[src/rtl/alu_share_arb4.sv]
// alu_share_arb4: one registered 32-bit ALU shared by four requesters.
// Requesters are served round-robin, one operation at a time, in three
// phases: IDLE (grant and latch operands), EXEC (evaluate and register the
// result), RESP (hold the result until the owner accepts it).
// Optional feature macro: ALU_SHARE_STATS_EN (per-requester completion counters).
module alu_share_arb4 #(
    parameter int DATA_WIDTH = 32,
    parameter int NUM_REQ    = 4
) (
    input  logic                        clk,
    input  logic                        rst,
    input  logic [NUM_REQ-1:0]          req_valid,
    output logic [NUM_REQ-1:0]          req_ready,
    input  logic [NUM_REQ*DATA_WIDTH-1:0] req_a,
    input  logic [NUM_REQ*DATA_WIDTH-1:0] req_b,
    input  logic [NUM_REQ*3-1:0]        req_op,
    output logic [NUM_REQ-1:0]          resp_valid,
    input  logic [NUM_REQ-1:0]          resp_ready,
    output logic [DATA_WIDTH-1:0]       resp_result,
    output logic                        resp_overflow,
    output logic                        resp_carryout,
    output logic                        resp_zero,
    output logic                        busy,
    output logic [1:0]                  grant_id,
    output logic [NUM_REQ*16-1:0]       stat_count
);

    typedef enum logic [1:0] {IDLE, EXEC, RESP} state_t;

    localparam logic [2:0] OP_AND = 3'b000;
    localparam logic [2:0] OP_OR  = 3'b001;
    localparam logic [2:0] OP_ADD = 3'b010;
    localparam logic [2:0] OP_SUB = 3'b110;
    localparam logic [2:0] OP_SLT = 3'b111;

    state_t                state_q, state_d;
    logic [1:0]            rr_ptr;
    logic [1:0]            sel_id;
    logic                  sel_valid;
    logic                  accept;
    logic                  resp_fire;
    logic [DATA_WIDTH-1:0] a_q, b_q;
    logic [2:0]            op_q;

    // ALU intermediate values
    logic                  sub_op;
    logic [DATA_WIDTH-1:0] b_eff;
    logic [DATA_WIDTH:0]   sum_ext;
    logic                  alu_ovf, alu_co;
    logic [DATA_WIDTH-1:0] alu_res;

    // Round-robin pick: first valid bit scanning rr_ptr, rr_ptr+1, ... mod 4.
    always_comb begin
        // NOTE: every comb output gets a default first so no path can infer a latch.
        sel_valid = 1'b0;
        sel_id    = rr_ptr;
        for (int k = NUM_REQ - 1; k >= 0; k--) begin
            if (req_valid[rr_ptr + 2'(k)]) begin
                sel_valid = 1'b1;
                sel_id    = rr_ptr + 2'(k);
            end
        end
    end

    assign accept    = (state_q == IDLE) && sel_valid && !rst;
    assign resp_fire = (state_q == RESP) && resp_ready[grant_id];
    assign req_ready = accept ? (NUM_REQ'(1) << sel_id) : '0;
    assign resp_valid = (state_q == RESP) ? (NUM_REQ'(1) << grant_id) : '0;
    assign busy      = (state_q != IDLE);

    // State register.
    always_ff @(posedge clk or posedge rst) begin
        if (rst) state_q <= IDLE;
        else     state_q <= state_d;
    end

    // Next-state logic: IDLE -> EXEC on a grant, EXEC -> RESP, RESP -> IDLE on handshake.
    always_comb begin
        state_d = state_q;
        case (state_q)
            IDLE:    if (sel_valid) state_d = EXEC;
            EXEC:    state_d = RESP;
            RESP:    if (resp_ready[grant_id]) state_d = IDLE;
            default: state_d = IDLE;
        endcase
    end

    // Shared ALU on the latched operands; flags always come from the adder.
    always_comb begin
        sub_op  = (op_q == OP_SUB) || (op_q == OP_SLT);
        b_eff   = sub_op ? ~b_q : b_q;
        sum_ext = {1'b0, a_q} + {1'b0, b_eff} + {{DATA_WIDTH{1'b0}}, sub_op};
        alu_ovf = (a_q[DATA_WIDTH-1] == b_eff[DATA_WIDTH-1]) &&
                  (sum_ext[DATA_WIDTH-1] != a_q[DATA_WIDTH-1]);
        // Carry for ADD, borrow (unsigned A<B) for SUB/SLT.
        alu_co  = sub_op ? ~sum_ext[DATA_WIDTH] : sum_ext[DATA_WIDTH];
        case (op_q)
            OP_AND:  alu_res = a_q & b_q;
            OP_OR:   alu_res = a_q | b_q;
            OP_ADD:  alu_res = sum_ext[DATA_WIDTH-1:0];
            OP_SUB:  alu_res = sum_ext[DATA_WIDTH-1:0];
            OP_SLT:  alu_res = {{(DATA_WIDTH-1){1'b0}}, sum_ext[DATA_WIDTH-1] ^ alu_ovf};
            default: alu_res = '0;
        endcase
    end

    // Datapath: grant capture in IDLE, result capture in EXEC, pointer advance on handshake.
    always_ff @(posedge clk or posedge rst) begin
        if (rst) begin
            rr_ptr        <= 2'd0;
            grant_id      <= 2'd0;
            a_q           <= '0;
            b_q           <= '0;
            op_q          <= '0;
            resp_result   <= '0;
            resp_overflow <= 1'b0;
            resp_carryout <= 1'b0;
            resp_zero     <= 1'b0;
        end else begin
            // NOTE: non-blocking assignments keep every register sampling pre-edge values.
            if (accept) begin
                grant_id <= sel_id;
                a_q      <= req_a[sel_id*DATA_WIDTH +: DATA_WIDTH];
                b_q      <= req_b[sel_id*DATA_WIDTH +: DATA_WIDTH];
                op_q     <= req_op[sel_id*3 +: 3];
            end
            if (state_q == EXEC) begin
                resp_result   <= alu_res;
                resp_overflow <= alu_ovf;
                resp_carryout <= alu_co;
                resp_zero     <= (alu_res == '0);
            end
            if (resp_fire) rr_ptr <= grant_id + 2'd1;
        end
    end

`ifdef ALU_SHARE_STATS_EN
    logic [NUM_REQ*16-1:0] stat_q;

    // Completion counters, one per requester, wrapping at 16 bits.
    always_ff @(posedge clk or posedge rst) begin
        if (rst) begin
            stat_q <= '0;
        end else if (resp_fire) begin
            for (int i = 0; i < NUM_REQ; i++) begin
                if (grant_id == 2'(i)) stat_q[i*16 +: 16] <= stat_q[i*16 +: 16] + 16'd1;
            end
        end
    end

    assign stat_count = stat_q;
`else
    assign stat_count = '0;
`endif

endmodule

[config.mk]
export PLATFORM = ihp-sg13g2
export DESIGN_NAME = alu_share_arb4
export DESIGN_NICKNAME = d
export VERILOG_FILES = /design/src/rtl/alu_share_arb4.sv
export SDC_FILE = /design/constraint.sdc
export NUM_CORES = 1
export LEC_CHECK = 0
export ABC_CLOCK_PERIOD_IN_PS = 6610
export BUFFER_PORTS_ARGS = -buffer_cell sg13g2_buf_2
export CORE_UTILIZATION = 40
export CTS_CLUSTER_SIZE = 7
export DETAILED_ROUTE_END_ITERATION = 16
export GPL_ROUTABILITY_DRIVEN = 0
export PLACE_DENSITY = 0.68
export SETUP_SLACK_MARGIN = 0.15
export SLEW_MARGIN = 25
export SYNTH_ARGS = -nofsm -noshare
export SYNTH_HDL_FRONTEND = slang
export SYNTH_SLANG_ARGS = --single-unit
[constraint.sdc]
create_clock -name clk -period 6.61 [get_ports clk]
set_input_delay 0.661 -clock clk [delete_from_list [all_inputs] [get_ports clk]]
set_output_delay 0.661 -clock clk [all_outputs]
set_load 0.01 [all_outputs]
* Word level (Yosys, flattened, before mapping) *
Cells that the tools add are included.

cells by class
  $add $sub $neg = 6
  $mul = 1
  $lt $le $gt $ge = 5
  equality and inequality tests = 10
  shifts and indexed selects = 5
  multiplexer cells = 26
  bitwise operators = 5
  reduce and logical (&&, ||, !) cells = 12

operators with widths
  operator             number
  $shiftx 128x8->32    2
  $pmux 32 s4          1
  $add 32x32->33       1
  $add 33x1->33        1
  $and 32x32->32       1
  $logic_not 32->1     1
  $mux 32              1
  $not 32->32          1
  $or 32x32->32        1
  $lt 2x3->1 const B   5
  $mux 2               6
  $shiftx 12x5->3      1
  $bmux 1 s2           5
  $mux 1               10
  $mux 4               2
  $shl 1x2->4 const A  2
  $eq 3x3->1 const B   2
  $pmux 2 s3           1
  $add 2x1->2 const B  2
  $add 2x2->2 const B  2
  $logic_and 1x1->1    4
  $mul 2x2->4 const B  1
  $eq 3x1->1 const B   1
  $eq 3x2->1 const B   1
  15 further kinds     15

storage, ports and cells
  register bits = 108
  logic and storage cells = 80

* Logic depth before layout (Yosys ltp) *
  depth in word-level cells = 10
  depth in mapped cells = 21

* Least setup slack after synthesis *
OpenSTA, ideal clock, no wires.

  kind = input-to-output
  from = input rst
  to = output req_ready[2]
  data arrival time = 2.739 ns
  slack = 3.210 ns
  stages on the path = 3
  buffers on the path = 0
  path through = inv_1 -> nand2_1 -> nor3_1

between the ends
  word-level cells in the longest chain between the ends = 3

ends and longest elaborated chain
  element                           RTL line  RTL
  start, declared                   11        input logic rst,
  $logic_not 1->1 (no source line)  -
  $logic_and 1x1->1                 65        assign accept = (state_q == IDLE) && sel_valid && !rst;
  $mux 4                            67        assign req_ready = accept ? (NUM_REQ'(1) << sel_id) : '0;
  end, declared                     13        output logic [NUM_REQ-1:0] req_ready,

No other way between the ends.

* Worst setup path in the final report *
  from = register b_q[0]
  to = register resp_zero

between the ends
  word-level cells in the longest chain between the ends = 9

ends and longest elaborated chain
  element                 RTL line  RTL
  start, declared         42        logic [DATA_WIDTH-1:0] a_q, b_q;
  start signal, assigned  124       b_q <= req_b[sel_id*DATA_WIDTH +: DATA_WIDTH];
  $not 32->32             91        b_eff = sub_op ? ~b_q : b_q;
  $mux 32                 91
  $add 32x32->33          92        sum_ext = {1'b0, a_q} + {1'b0, b_eff} + {{DATA_WIDTH{1'b0}}, sub_op};
  $add 33x1->33           92
  $ne 1x1->1              94        (sum_ext[DATA_WIDTH-1] != a_q[DATA_WIDTH-1]);
  $logic_and 1x1->1       93        alu_ovf = (a_q[DATA_WIDTH-1] == b_eff[DATA_WIDTH-1]) &&
  $xor 1x1->1             102       OP_SLT: alu_res = {{(DATA_WIDTH-1){1'b0}}, sum_ext[DATA_WIDTH-1] ^ alu_ovf};
  $pmux 32 s4 *           97        case (op_q)
  $logic_not 32->1 *      131       resp_zero <= (alu_res == '0);
  end signal, assigned    131
  end, declared           22        output logic resp_zero,

Every way passes the cells marked *; elsewhere a longest branch is shown, timed or not.
A chain may end at the register's enable or synchronous reset.

==> metrics <==
status complete, but fails checks; failing checks fanout limit; DR pass1 iterations 5; DR WL Metal4 3500 um; postcts setup bufs 0; Vias/cell ~6.7; CP Launch Type register; Final nets between 2000 and 2500; hold path endpoint resp_result[8]$_DFFE_PP0P_; Crit Reg-Reg Endpoint resp_zero$_DFFE_PP0P_; Vias about 13000; final hold vios 0; IO buf count 323; worst slew pin tran 0.702 ns; syn_area_per_cell roughly 14 um^2; Setup CP Type register to register; part of the cycle the worst path needs 0.595; routed wire length about 64000 um; r2r setup slk around 2.7 ns; Area contributors post-synth dfrbpq_1 (23%), mux4_1 (11%), o21ai_1 (7.2%), buf_1 (6.3%), mux2_1 (5.4%); clock skew around 0.0038 ns; clock slew at reported path FFs 0.03 ns; area grow syn2layout 10.9%; pins over their fanout limit 1; total track usage 0.108; clk root buf buf_8; cells on worst reg2reg path 15; Final HPWL DP 54200 um; Yosys cell types between 40 and 50; post-cts sizing count 0; DRC Markers 0; Critical Path RT 6.79 ns; grt ovf 0; Min-Delay Path Class register to register; share of layout cells above drive strength 1 0.183; worst slack, placed ~2.8 ns; wire length on Metal3 between 30000 and 40000 um; Max Fclk approximately 250 MHz; hold-fix buffers at CTS 0; setup ws final between 2 and 3 ns; Ant. Diodes 0; chip height 276 um; CP Capture Type register; fin crit period a little under 4 ns; Synth Warn # 1; CP arrival between 4 and 5 ns; worst skew pair latency around 0.31 ns; area share of the largest cell type after synthesis 0.228; setup_tns 0 ns; CTS tree done; synthesis-stage register bit count 108; vias in the first global route ~13000; largest net degree at the start of global routing 17; Seq/Total Area, Yosys 0.228; Mapped Cells 1677; reg2reg start b_q[0]$_DFFE_PP0P_; max-cap viol count 0; Final Util 0.450; CTS sink cnt ~110; first-pass GRT wire length about 96000 um; cell row count 63; setup violators final 0; total CTS buffers 17; area of the mapped netlist between 20000 and 25000 um^2; die area around 76000 um^2; core box area 57300 um^2; Metal2 WL around 28000 um; Slew headroom 0.720; Iteration-0 DRC Markers 1146; Slew Limit Fails 0; Starting Density 0.406; # fillers around 3600; dominant cell type by area after synthesis dfrbpq_1; H-tree lvl count 4; WHS Path Cells 2; hold path start resp_result[8]$_DFFE_PP0P_; Max Root-Sink Buffers 2; Horiz. Die Dim 276 um; Routed wire per std cell between 30 and 40 um; Primary FF master, synth dfrbpq_1; commonest cells after routing, fill and taps aside buf_2 (323), o21ai_1 (185), buf_1 (180); Tap Cells 0; initial antenna violation count 0; RSZ-0062 raised after global routing no; Detail Route Antenna Nets 0; Crit Path Max Fanout 8; commonest non-fill, non-tap cell in the layout buf_2; IO Count slightly below 400
synth_stat cells, types with 11 or more instances:
master      n
nand4_1    41
xnor2_1    74
nand3b_1   14
nand2b_1   29
a221oi_1   48
a21oi_1    75
a22oi_1    42
nor3_1     57
and2_1     45
buf_1     202
mux2_1     69
nor2b_1    34
dfrbpq_1  108
nor4_1     22
nand3_1    53
a21o_1     28
o21ai_1   185
buf_8      34
inv_1      52
or2_1      18
nand2_1   158
buf_2      31
nor2_1     89
or3_1      11
xor2_1     32
mux4_1     68
flip-flops by register name (all words and copies together) (netlist names):
name           count
rr_ptr             2
grant_id           2
resp_result       32
state_q            2
resp_overflow      1
resp_carryout      1
b_q               32
a_q               32
op_q               3
resp_zero          1
layout make-up:
type	count	area, um^2	area share
inverters	54	298	0.0115
repair buffers	503	4240	0.164
clock inverters	4	21.8	0.000844
multi-input cells	1232	14700	0.571
flip-flops and latches	108	5290	0.205
clock buffers	17	749	0.0290
tie cells	64	464	0.0180
critical path, cell delays in order (launching register included):
cell      delay (ns)
dfrbpq_1        0.21
buf_1           0.17
nor2b_2         0.17
o21ai_1         0.13
a221oi_1        0.43
a221oi_1        0.23
a221oi_1        0.62
nor2_2          0.25
o21ai_1         0.17
nand4_1         0.30
o21ai_1         0.30
mux2_1          0.22
nand3b_1        0.11
a221oi_1        0.23
nand4_1         0.15
o21ai_1         0.12
per-layer routing:
metal,global-route usage,share of wire,vias to the layer above
Metal1,-,-,6547
Metal2,0.238,0.44,6105
Metal3,0.193,0.50,530
Metal4,0.00565,0.054,9
Metal5,0.000632,0.0023,-
kinds of logic (layout without fill, tap and decap cells):
family | after synthesis | count (layout) | synth area share
multiplexers | 138 | 138 | 0.166
flip-flops | 108 | 108 | 0.228
XOR/XNOR | 106 | 106 | 0.0662
AO/OA/AOI/OAI | 382 | 382 | 0.169
buffers and inverters | 336 | 578 | 0.138
other | 1 | 64 | 0.000312
AND/OR/NAND/NOR | 606 | 606 | 0.233
metrics by stage:
stage | hold slack (ns) | instances | instance area [um^2]
floorplan | 0.283 | 1740 | 23700
CTS | 0.284 | 1982 | 25800
global placement | 0.273 | 1961 | 25000
global route | 0.298 | 1982 | 25800
finish | 0.279 | 1982 | 25800
detailed placement | 0.275 | 1961 | 25000
worst max path at each step:
stage	end	cells after the start	from	slack [ns]
4_1_cts	resp_zero$_DFFE_PP0P_	15	b_q[0]$_DFFE_PP0P_	2.77
3_3_place_gp	resp_zero$_DFFE_PP0P_	15	b_q[0]$_DFFE_PP0P_	2.89
2_1_floorplan	req_ready[2]	3	rst	3.21
5_1_grt	resp_result[28]$_DFFE_PP0P_	15	b_q[0]$_DFFE_PP0P_	2.36
6_report	resp_zero$_DFFE_PP0P_	15	b_q[0]$_DFFE_PP0P_	2.67
3_5_place_dp	resp_zero$_DFFE_PP0P_	15	b_q[0]$_DFFE_PP0P_	2.78
Power is not shown: default switching activity piles up to over one toggle a cycle in this logic, so the estimate is an artifact.
